$ cat config.mk
export PLATFORM = ihp-sg13g2
export DESIGN_NAME = pipeline_ctrl
export DESIGN_NICKNAME = d
export VERILOG_FILES = /design/src/rtl/pipeline_ctrl.sv
export SDC_FILE = /design/constraint.sdc
export NUM_CORES = 1
export LEC_CHECK = 0
export ABC_AREA = 1
export BUFFER_PORTS_ARGS = -buffer_cell sg13g2_buf_2
export CAP_MARGIN = 10
export CORE_MARGIN = 22
export CORE_UTILIZATION = 35
export DETAILED_ROUTE_END_ITERATION = 12
export GPL_TIMING_DRIVEN = 0
export PLACE_DENSITY = 0.6
export SYNTH_ARGS = -nofsm -noshare
export SYNTH_HDL_FRONTEND = slang
export SYNTH_SLANG_ARGS = --single-unit
$ cat constraint.sdc
create_clock -name clk -period 2.85 [get_ports clk]
set_input_delay 0.57 -clock clk [delete_from_list [all_inputs] [get_ports clk]]
set_output_delay 0.57 -clock clk [all_outputs]
set_load 0.01 [all_outputs]
$ cat src/rtl/pipeline_ctrl.sv
// pipeline_ctrl: stall/flush controller for the five-stage RV32I pipeline.
// Joins the I-cache and D-cache handshakes into one advance decision and
// produces the pipeline register enables and flushes for that cycle. It also
// inserts load-use bubbles and squashes wrong-path work on EX redirects.
module pipeline_ctrl #(
    parameter int CNT_W = 32
) (
    input  logic             clk,
    input  logic             rst_n,
    input  logic             imem_resp,
    output logic             imem_read,
    input  logic             dmem_req,
    input  logic             dmem_resp,
    output logic             dmem_go,
    input  logic             branch_taken,
    input  logic             idex_mem_read,
    input  logic [4:0]       idex_rd,
    input  logic [4:0]       ifid_rs1,
    input  logic [4:0]       ifid_rs2,
    input  logic             ifid_use_rs1,
    input  logic             ifid_use_rs2,
    output logic             pc_en,
    output logic             pc_redirect,
    output logic             ifid_en,
    output logic             idex_en,
    output logic             exmem_en,
    output logic             memwb_en,
    output logic             ifid_flush,
    output logic             idex_flush,
    output logic [CNT_W-1:0] stall_count,
    output logic [CNT_W-1:0] bubble_count,
    output logic [CNT_W-1:0] flush_count
);

    // A done flag remembers a cache that already answered while the other
    // one is still busy, so its response is not lost and it is not re-requested.
    logic imem_done, dmem_done;
    logic imem_ready, dmem_ready, advance, hazard;
    logic stall, redirect, bubble;

    // Handshake join and load-use hazard detection.
    always_comb begin
        imem_ready = imem_resp | imem_done;
        dmem_ready = ~dmem_req | dmem_resp | dmem_done;
        advance    = imem_ready & dmem_ready;
        hazard     = idex_mem_read & (idex_rd != 5'd0) &
                     ((ifid_use_rs1 & (ifid_rs1 == idex_rd)) |
                      (ifid_use_rs2 & (ifid_rs2 == idex_rd)));
        stall      = ~advance;
        redirect   = advance & branch_taken;
        bubble     = advance & ~branch_taken & hazard;
    end

    // Control outputs; everything is forced low while reset is held.
    always_comb begin
        imem_read   = 1'b0;
        dmem_go     = 1'b0;
        pc_en       = 1'b0;
        pc_redirect = 1'b0;
        ifid_en     = 1'b0;
        idex_en     = 1'b0;
        exmem_en    = 1'b0;
        memwb_en    = 1'b0;
        ifid_flush  = 1'b0;
        idex_flush  = 1'b0;
        if (rst_n) begin
            imem_read = ~imem_done;
            dmem_go   = dmem_req & ~dmem_done;
            if (redirect) begin
                pc_en       = 1'b1;
                pc_redirect = 1'b1;
                ifid_en     = 1'b1;
                idex_en     = 1'b1;
                exmem_en    = 1'b1;
                memwb_en    = 1'b1;
                ifid_flush  = 1'b1;
                idex_flush  = 1'b1;
            end else if (bubble) begin
                idex_en    = 1'b1;
                idex_flush = 1'b1;
                exmem_en   = 1'b1;
                memwb_en   = 1'b1;
            end else if (!stall) begin
                pc_en    = 1'b1;
                ifid_en  = 1'b1;
                idex_en  = 1'b1;
                exmem_en = 1'b1;
                memwb_en = 1'b1;
            end
        end
    end

    // Done flags: cleared on advance, otherwise latch each response.
    always_ff @(posedge clk or negedge rst_n) begin
        if (!rst_n) begin
            imem_done <= 1'b0;
            dmem_done <= 1'b0;
        end else if (advance) begin
            imem_done <= 1'b0;
            dmem_done <= 1'b0;
        end else begin
            imem_done <= imem_done | imem_resp;
            dmem_done <= dmem_done | dmem_resp;
        end
    end

    // Performance counters, free-running modulo 2^CNT_W.
    always_ff @(posedge clk or negedge rst_n) begin
        if (!rst_n) begin
            stall_count  <= '0;
            bubble_count <= '0;
            flush_count  <= '0;
        end else begin
            if (stall)    stall_count  <= stall_count + CNT_W'(1);
            if (bubble)   bubble_count <= bubble_count + CNT_W'(1);
            if (redirect) flush_count  <= flush_count + CNT_W'(1);
        end
    end

endmodule

==> results.json, run 1 <==
{
  "run_status": "finished with violations",
  "failed_checks": "fanout limit",
  "yosysWarnings": 1,
  "gr-usage-metal4_pct": 0,
  "internal-power_uw": 2960,
  "min-delay-start": "flush_count[31]$_DFFE_PN0P_",
  "floorplan.die.width_um": 198,
  "timing.final.max_slew_violations": 0,
  "r2r_slack_ns": 0.62,
  "syn_to_final_growth_pct": 25.6,
  "clock_path_buffers": 2,
  "via_count_of_the_first_global_routing_pass": 3919,
  "power.combinational.fraction_pct": 7.6,
  "layout.nets": 662,
  "avgSynthCellArea_um2": 17.7,
  "grt-busiest-layer": "Metal2",
  "holdBufCountCts": 0,
  "ios": 130,
  "finalWorstPathRequiredPeriod_ns": 2.53,
  "floorplan.rows": 40,
  "worstMarginPinSlew_ns": 0.310,
  "tapcell.inserted": 0,
  "hp-class": "flop to flop",
  "clkTransAtPathRegs_ns": 0.03,
  "synthCells": 471,
  "io_buffer_count": 129,
  "gr-usage-metal3_pct": 9.76,
  "final_layout_size_suffix_gt1_share_pct": 24.9,
  "drt-vias-per-instance": 5.48,
  "r2r_worst_path_depth": 14,
  "totalWireLength_um": 17200,
  "route.vias.total": 3565,
  "final.fill_count": 1409,
  "setup_viol_count_final": 0,
  "finalSetupTns_ns": 0,
  "wl_metal3_um": 7500,
  "seq_power_share_pct": 56.7,
  "cp_launch_type": "input port",
  "metal4_length_um": 76,
  "critical_path.startpoint": "rst_n",
  "finalHoldViolCount": 0,
  "switching_share_pct": 17.9,
  "die_h_um": 198,
  "route.antenna.remaining_nets": 0,
  "grt.overflow.total": 0,
  "fmaxAchievable_mhz": 395,
  "cp_data_required_time_ns": 2.28,
  "dpl.cell_count": 619,
  "vdd.ir_drop.worst_v": 0.00457,
  "power.density_nw_per_um2": 344,
  "initialDrtViolationCount": 189,
  "drv_cap": 0,
  "cp-endpoint": "pc_en",
  "critPathCaptureType": "output port",
  "clock_tree.root_cell": "buf_8",
  "place.gp.congestion": 0.545,
  "critical_path_peak_fanout": 8,
  "ys_ff_latch": 98,
  "grt.total_usage_pct": 6.07,
  "post-cts-setup-buffers": 0,
  "rsz_0062_raised_after_global_routing": "false",
  "first_pass_grt_wire_length_um": 26900,
  "postSynthNetCount": 495,
  "power_leakage_uw": 0.860,
  "post_cts_resized": 0,
  "metal2_length_um": 9580,
  "drt_pre_antenna_iters": 4,
  "clkPwrFrac_pct": 35.7,
  "clock-skew-final_ns": 0.0130,
  "use_metal2_pct": 15.1,
  "instances_no_fill": 650,
  "fanout_violations": 1,
  "detail_route.drc_violations": 0,
  "yosysSeqAreaShare_pct": 57.6,
  "pin_count_of_the_biggest_net_entering_global_routing": 17,
  "switching_power_uw": 644,
  "min_period_over_period_pct": 88.9,
  "cts_buffers": 17,
  "core-area_um2": 23300,
  "dieArea_um2": 39300,
  "floorplan.initialDensity_pct": 35.8,
  "worstReg2RegEnd": "bubble_count[20]$_DFFE_PN0P_",
  "antenna-diode-count": 0,
  "worst-setup-path-type": "input port to output port",
  "finish.utilization_pct": 44.9,
  "clock_latency_late_sink_ns": 0.31,
  "reg2reg_from": "imem_done$_DFF_PN0_",
  "cts_max_level": 4,
  "drt-wirelength-per-cell_um": 26.4,
  "critical_path_arrival_ns": 1.96,
  "grt_antenna_before_repair": 0,
  "slew_headroom_pct": 87.6,
  "dpl.hpwl_um": 13800,
  "cts_num_sinks": 98,
  "number_of_distinct_library_cells_after_synthesis": 26,
  "tritoncts_clock_tree": "built",
  "synthesis.area_um2": 8330,
  "synth_ff_type": "dfrbpq_1"
}
power groups by stage:
stage / registers (uW) / clock network [uW] / logic (uW)
after global routing: 2060 / 1370 / 308
after floorplan: 2070 / 0 / 105
final: 2040 / 1290 / 275
after global placement: 2060 / 0 / 271
after detailed placement: 2060 / 0 / 281
after CTS: 2050 / 1320 / 284
cells in the final DEF (no fill, tap or decap), drive strengths merged:
| cell | n |
|---|---|
| o21ai | 8 |
| nor4 | 6 |
| a22oi | 1 |
| a21oi | 24 |
| buf | 172 |
| nand2 | 52 |
| nand3b | 1 |
| nand4 | 19 |
| nor2b | 34 |
| nor3 | 25 |
| inv | 72 |
| dfrbpq | 98 |
| and3 | 1 |
| nor2 | 36 |
| xnor2 | 42 |
| nand2b | 3 |
| xor2 | 29 |
| nand3 | 24 |
| or2 | 1 |
| and2 | 2 |
metal layers:
metal / vias to the layer above / part of all wire, %
Metal1: 1951 / -
Metal2: 1587 / 56
Metal3: 27 / 44
Metal4: 0 / 0.44
Metal5: - / 0
sequential cells by signal (all words and copies together), names as in the netlist:
register	flops
dmem_done	1
flush_count	32
imem_done	1
bubble_count	32
stall_count	32
synth_stat cells (2+ instances only):
| library cell | n | area [um^2] |
|---|---|---|
| buf_2 | 2 | 18.1 |
| inv_1 | 58 | 316 |
| nor3_2 | 7 | 114 |
| xnor2_1 | 42 | 610 |
| dfrbpq_1 | 98 | 4800 |
| nand4_1 | 19 | 207 |
| a21oi_1 | 24 | 218 |
| nor4_1 | 6 | 65.3 |
| and2_1 | 2 | 18.1 |
| nand2_2 | 2 | 21.8 |
| nand2_1 | 50 | 363 |
| buf_1 | 4 | 29.0 |
| o21ai_1 | 8 | 72.6 |
| nand2b_1 | 3 | 27.2 |
| xor2_1 | 29 | 421 |
| nand3_1 | 24 | 218 |
| nor3_1 | 18 | 163 |
| nor2b_2 | 2 | 25.4 |
| nor2b_1 | 32 | 290 |
| nor2_1 | 35 | 254 |
cells by family after synthesis:
logic type             Yosys count  share of synthesized area (%)
AND/OR/NAND/NOR                204                           21.8
flip-flops                      98                           57.6
AO/OA/AOI/OAI                   33                           3.61
buffers and inverters           65                           4.64
XOR/XNOR                        71                           12.4
critical path, stage by stage:
cell and delay [ns]:
buf_2 0.05, buf_1 0.17, buf_1 0.20, buf_1 0.25, inv_1 0.20, nor2_1 0.18, nor2b_1 0.17, buf_1 0.09
buf_2 0.08
metrics by stage:
stage                     total power (uW)  area [um^2]  setup WS [ns]  hold WS [ns]
after floorplan                       2170         8330          0.766         0.281
after global routing                  3740        10500         0.0694         0.291
after CTS                             3650        10500          0.223         0.282
after detailed placement              2340         9640          0.185         0.271
final                                 3610        10500          0.318         0.279
after global placement                2330         9500         -0.425         0.268
cell type report:
class	count	area [um^2]	area share, %
Buffer	7	70.8	0.676
Clock buffer	17	749	7.16
Clock inverter	14	76.2	0.728
Inverter	58	316	3.02
Multi-Input combinational cell	308	3150	30.1
Sequential cell	98	4800	45.9
Timing Repair Buffer	148	1310	12.5
worst min-delay path by stage:
stage,endpoint,slack [ns],cells after the start
2_1_floorplan,flush_count[31]$_DFFE_PN0P_,0.28,1
3_3_place_gp,flush_count[31]$_DFFE_PN0P_,0.27,1
5_1_grt,flush_count[31]$_DFFE_PN0P_,0.29,1
6_report,flush_count[31]$_DFFE_PN0P_,0.28,1
4_1_cts,flush_count[31]$_DFFE_PN0P_,0.28,1
3_5_place_dp,flush_count[31]$_DFFE_PN0P_,0.27,1
Note: power is estimated with default switching activity, not from simulation.
==> run 2: changes to the inputs <==
- PLACE_DENSITY: 0.6 -> default
==> run 2 against run 1 <==
Net effect: the run still ends with fanout limit unresolved; cell area about the same; critical path depth is 4 higher; first-iteration DRC count decreased by 4.2%; critical path type unchanged; highest routed layer unchanged.
==> results.json, run 2 (same netlist as run 1, synthesis figures left out) <==
{
  "dp_worst_setup_slack_ns": 0.112,
  "gr-usage-metal4_pct": 0,
  "power.density_nw_per_um2": 344,
  "rsz_0062_raised_after_global_routing": "false",
  "initialDrtViolationCount": 181,
  "hp-class": "flop to flop",
  "holdBufCountCts": 0,
  "r2r_slack_ns": 0.59,
  "layout.nets": 661,
  "min-delay-start": "flush_count[31]$_DFFE_PN0P_",
  "antenna-diode-count": 0,
  "drt-wirelength-per-cell_um": 26.2,
  "r2r_worst_path_depth": 11,
  "drt_pre_antenna_iters": 4,
  "power.combinational.fraction_pct": 7.7,
  "clock_latency_late_sink_ns": 0.29,
  "pin_count_of_the_biggest_net_entering_global_routing": 17,
  "slew_headroom_pct": 86.5,
  "route.antenna.remaining_nets": 0,
  "switching_share_pct": 17.8,
  "syn_to_final_growth_pct": 25.5,
  "tapcell.inserted": 0,
  "worstHoldPathCells": 1,
  "grt.overflow.total": 0,
  "io_buffer_count": 129,
  "use_metal2_pct": 15.7,
  "cp_launch_type": "input port",
  "place.gp.congestion": 0.514,
  "setup_viol_count_final": 0,
  "clock-skew-final_ns": 0.00254,
  "clkPwrFrac_pct": 35.6,
  "hold_path_end": "flush_count[31]$_DFFE_PN0P_",
  "final_cell_mix": "131 x buf_2, 98 x dfrbpq_1, 72 x inv_1, 50 x nand2_1, 42 x xnor2_1",
  "vdd.ir_drop.worst_v": 0.00343,
  "seq_power_share_pct": 56.7,
  "grt-busiest-layer": "Metal2",
  "finalSetupTns_ns": 0,
  "tritoncts_clock_tree": "built",
  "grt_antenna_before_repair": 0,
  "power_leakage_uw": 0.857,
  "timing.final.max_slew_violations": 0,
  "floorplan.initialDensity_pct": 35.8,
  "floorplan.rows": 40,
  "worstMarginPinSlew_ns": 0.338,
  "largest_registers": "bubble_count: 32 flops, flush_count: 32 flops, stall_count: 32 flops",
  "totalWireLength_um": 17000,
  "clock_path_buffers": 2,
  "post-cts-setup-buffers": 0,
  "dieArea_um2": 39300,
  "fanout_violations": 1,
  "via_count_of_the_first_global_routing_pass": 3839,
  "failed_checks": "fanout limit",
  "ios": 130,
  "gr-usage-metal3_pct": 8.93,
  "min_period_over_period_pct": 89.1,
  "grt.total_usage_pct": 5.96,
  "die_h_um": 198,
  "floorplan.die.width_um": 198,
  "run_status": "finished with violations",
  "cp_data_required_time_ns": 2.28,
  "drt-vias-per-instance": 5.51,
  "finalWorstPathRequiredPeriod_ns": 2.54,
  "worst-setup-path-type": "input port to output port",
  "fmaxAchievable_mhz": 394,
  "critPathCaptureType": "output port",
  "cts_max_level": 4,
  "core-area_um2": 23300,
  "dpl.hpwl_um": 13800,
  "final_layout_size_suffix_gt1_share_pct": 25.0,
  "clkTransAtPathRegs_ns": 0.03,
  "first_pass_grt_wire_length_um": 26600,
  "route.vias.total": 3574,
  "finalHoldViolCount": 0,
  "switching_power_uw": 641,
  "cts_num_sinks": 98,
  "drv_cap": 0,
  "internal-power_uw": 2960,
  "final_critical_path_setup_slack_ns": 0.309,
  "cts_buffers": 17,
  "final_common_cell": "buf_2",
  "clock_tree.root_cell": "buf_8",
  "final.fill_count": 1424,
  "critical_path_arrival_ns": 1.97,
  "worstReg2RegEnd": "stall_count[30]$_DFFE_PN0N_",
  "critical_path_peak_fanout": 8,
  "reg2reg_from": "imem_done$_DFF_PN0_",
  "detail_route.drc_violations": 0,
  "post_cts_resized": 0
}
run 2: cell type report:
class                      count  area [um^2]  share of cell area (%)
sequential                    98         4800                    45.9
inverter                      58          316                    3.02
timing repair buffer         147         1300                    12.4
multi-input combinational    308         3150                    30.1
buffer                         7         70.8                   0.676
clock inverter                14         76.2                   0.729
clock buffer                  17          749                    7.16
run 2: worst max-delay path by stage:
stage | cells past startpoint | startpoint | endpoint | slack [ns]
after floorplan | 10 | imem_resp | stall_count[30]$_DFFE_PN0N_ | 0.77
after global placement | 6 | rst_n | pc_en | -0.32
after detailed placement | 12 | imem_resp | stall_count[30]$_DFFE_PN0N_ | 0.11
after CTS | 13 | imem_resp | idex_flush | 0.26
after global routing | 13 | imem_resp | idex_flush | 0.09
final | 13 | imem_resp | idex_flush | 0.31
run 2: layer usage:
metal / vias to the layer above / wire (um) / share of wire, %
Metal2: 1592 / 9750 / 57
Metal4: 0 / 179 / 1.1
Metal3: 33 / 7090 / 42
Metal1: 1949 / - / -
Metal5: - / 0 / 0
run 2: metrics by stage:
step | util (%) | hold WS, ns | total power, uW | cell area (um^2) | std cells
6_report | 44.9 | 0.280 | 3600 | 10500 | 649
5_1_grt | 44.9 | 0.296 | 3720 | 10500 | 649
4_1_cts | 44.9 | 0.279 | 3640 | 10500 | 649
3_5_place_dp | 41.4 | 0.273 | 2340 | 9630 | 618
3_3_place_gp | 40.8 | 0.267 | 2330 | 9500 | 600
2_1_floorplan | - | 0.281 | 2170 | 8330 | 471
run 2: power groups by stage:
stage	combinational, uW	clock (uW)	sequential [uW]
after floorplan	105	0	2070
after global routing	307	1360	2050
after detailed placement	283	0	2060
final	278	1280	2040
after global placement	270	0	2060
after CTS	284	1310	2040
run 2: critical path, stage by stage:
cell and delay, ns:
buf_2 0.05, or2_2 0.08, nand2_2 0.06, buf_8 0.08, buf_1 0.18, inv_1 0.12
nand2_1 0.07, nor3_1 0.18, and2_1 0.13, buf_2 0.12, inv_1 0.09, a21oi_1 0.10
buf_2 0.12
==> run 3: changes to the inputs <==
- ABC_AREA: 1 -> default
- SKIP_CTS_REPAIR_TIMING: default -> 1
==> run 3 against run 2 <==
Net effect: the flow still finishes with violations (fanout limit); non-clock buffer count grew 21; critical path depth shrank 2; fmax grew 7.0%; utilization shrank 0.32 points; worst setup slack gained 0.17 ns; sequential cell count is the same; routed wire length grew 9.0%; register-to-register slack gained 0.66 ns; global-route usage grew 0.19 points; cell area grew 4.3%; sequential power is essentially flat.
==> results.json, run 3 <==
{
  "run_status": "finished with violations",
  "failed_checks": "fanout limit",
  "cts_num_sinks": 98,
  "yosysWarnings": 1,
  "first_pass_grt_wire_length_um": 28400,
  "floorplan.die.width_um": 202,
  "synthCells": 454,
  "tritoncts_clock_tree": "built",
  "fmaxAchievable_mhz": 421,
  "initialDrtViolationCount": 133,
  "tapcell.inserted": 0,
  "total_power_uw": 3600,
  "io_buffer_count": 128,
  "reg2reg_from": "bubble_count[7]$_DFFE_PN0P_",
  "cp_data_required_time_ns": 2.28,
  "route.vias.total": 3730,
  "syn_to_final_growth_pct": 24.8,
  "antenna-diode-count": 0,
  "drt_pre_antenna_iters": 4,
  "ios": 130,
  "finalHoldViolCount": 0,
  "core-area_um2": 24500,
  "min_period_over_period_pct": 83.3,
  "post-synth-top-count-cell": "dfrbpq_1",
  "dpl.cell_count": 606,
  "synth_ff_type": "dfrbpq_1",
  "critPathCaptureType": "output port",
  "dieArea_um2": 40800,
  "r2r_slack_ns": 1.25,
  "worstReg2RegEnd": "bubble_count[30]$_DFFE_PN0P_",
  "finalWorstPathRequiredPeriod_ns": 2.37,
  "power_leakage_uw": 0.909,
  "layout.nets": 650,
  "clock_path_buffers": 2,
  "cts_max_level": 4,
  "avgSynthCellArea_um2": 19.3,
  "synthXorXnorAreaFrac_pct": 17.6,
  "synth.area.top_cells": "dfrbpq_1 55%, xnor2_1 9.0%, xor2_1 8.6%",
  "clkTransAtPathRegs_ns": 0.03,
  "metal4_length_um": 219,
  "synthesis.area_um2": 8740,
  "slew_headroom_pct": 83.2,
  "clock_tree.root_cell": "buf_8",
  "cp_launch_type": "input port",
  "totalWireLength_um": 18500,
  "via_count_of_the_first_global_routing_pass": 3956,
  "drt-wirelength-per-cell_um": 29.1,
  "grt_antenna_before_repair": 0,
  "largest_registers": "bubble_count: 32 flops, flush_count: 32 flops, stall_count: 32 flops",
  "cp-endpoint": "pc_en",
  "pin_count_of_the_biggest_net_entering_global_routing": 17,
  "dp_worst_setup_slack_ns": 0.464,
  "timing.final.max_slew_violations": 0,
  "finalSetupTns_ns": 0,
  "clock-skew-final_ns": 0.0154,
  "fanout_violations": 1,
  "final_common_cell": "buf_2",
  "critical_path_peak_fanout": 8,
  "synth_largest_type_area_fraction_pct": 54.9,
  "synth_compound_area_share_pct": 0.975,
  "synth_top_cell_by_area": "dfrbpq_1",
  "post_synth_and_or_nand_nor_area_fraction_pct": 22.0,
  "grt.total_usage_pct": 6.15,
  "setup_viol_count_final": 0,
  "wl_metal3_um": 8460,
  "final_layout_size_suffix_gt1_share_pct": 27.0,
  "worstMarginPinSlew_ns": 0.420,
  "die_h_um": 202,
  "worst-setup-path-type": "input port to output port",
  "hp-class": "flop to flop",
  "grt.overflow.total": 0,
  "r2r_worst_path_depth": 7,
  "place.gp.congestion": 0.595,
  "number_of_distinct_library_cells_after_synthesis": 34,
  "critical_path.startpoint": "idex_rd[2]",
  "ys_ff_latch": 98,
  "netlist_top_cells_count": "98 x dfrbpq_1, 54 x xnor2_1, 52 x xor2_1, 35 x nand2_1, 31 x inv_1",
  "floorplan.initialDensity_pct": 35.7,
  "postSynthNetCount": 478,
  "metal2_length_um": 9850,
  "final_cell_mix": "133 x buf_2, 98 x dfrbpq_1, 54 x xnor2_1, 52 x xor2_1, 45 x inv_1",
  "critical_path_arrival_ns": 1.80,
  "yosysSeqAreaShare_pct": 54.9,
  "detail_route.drc_violations": 0,
  "clock_latency_late_sink_ns": 0.31,
  "drt-vias-per-instance": 5.85,
  "power.density_nw_per_um2": 330,
  "final_critical_path_setup_slack_ns": 0.475,
  "route.antenna.remaining_nets": 0,
  "synth_mux_area_share_pct": 0,
  "drv_cap": 0,
  "rsz_0062_raised_after_global_routing": "false",
  "synth_comb_area_leader": "simple AND/OR/NAND/NOR gates",
  "floorplan.rows": 41,
  "final.fill_count": 1469,
  "dpl.hpwl_um": 14700,
  "vdd.ir_drop.worst_v": 0.00284,
  "cts_buffers": 17,
  "instances_no_fill": 638
}
run 3: cell count changes in the layout (fill, tap and decap cells not counted), sizes merged, moves of 16 or more:
| cell | before | now |
|---|---|---|
| a21oi | 24 | 2 |
| buf | 171 | 192 |
| inv | 72 | 45 |
| nand2 | 52 | 36 |
| nor2 | 36 | 15 |
| nor2b | 34 | 3 |
| nor4 | 6 | 30 |
| xor2 | 29 | 52 |
run 3: worst max-delay path, cell delays in order:
cell	delay, ns
buf_2	0.08
xor2_1	0.11
nor4_1	0.18
a22oi_1	0.13
buf_8	0.11
buf_1	0.10
buf_1	0.18
nor2_1	0.14
nor2b_1	0.07
buf_1	0.07
buf_2	0.08
run 3: power breakdown:
group | total (uW) | switching, uW | internal, uW
combinational | 279 | 149 | 130
clock | 1280 | 426 | 855
sequential | 2040 | 75.9 | 1960
total | 3600 | 651 | 2950
run 3: cell type report:
class,count,area [um^2],share of cell area (%)
clock inverter,14,76.2,0.698
multi-input combinational,303,3550,32.5
sequential,98,4800,44.0
inverter,31,169,1.55
timing repair buffer,153,1340,12.3
buffer,22,223,2.05
clock buffer,17,749,6.87
run 3: stage by stage:
stage	hold slack, ns	util (%)	cell area [um^2]
5_1_grt	0.293	44.6	10900
2_1_floorplan	0.281	-	8740
3_3_place_gp	0.265	40.5	9900
4_1_cts	0.279	44.5	10900
3_5_place_dp	0.271	41.2	10100
6_report	0.274	44.6	10900
run 3: how the worst min path moves through the flow:
stage,from,end,cells after the start
2_1_floorplan,stall_count[31]$_DFFE_PN0N_,stall_count[31]$_DFFE_PN0N_,1
5_1_grt,flush_count[31]$_DFFE_PN0P_,flush_count[31]$_DFFE_PN0P_,1
3_3_place_gp,stall_count[31]$_DFFE_PN0N_,stall_count[31]$_DFFE_PN0N_,1
6_report,flush_count[31]$_DFFE_PN0P_,flush_count[31]$_DFFE_PN0P_,1
3_5_place_dp,flush_count[31]$_DFFE_PN0P_,flush_count[31]$_DFFE_PN0P_,1
4_1_cts,flush_count[31]$_DFFE_PN0P_,flush_count[31]$_DFFE_PN0P_,1
run 3: logic make-up after synthesis:
kind of cell	count (synthesis)
AO/OA/AOI/OAI	7
XOR/XNOR	106
buffers and inverters	53
flip-flops	98
AND/OR/NAND/NOR	190
run 3: layer usage:
metal,vias to the layer above,track usage [%],part of all wire [%]
Metal4,8,0,1.2
Metal3,55,10.2,46
Metal5,-,0,0.070
Metal1,1969,-,-
Metal2,1698,14.9,53
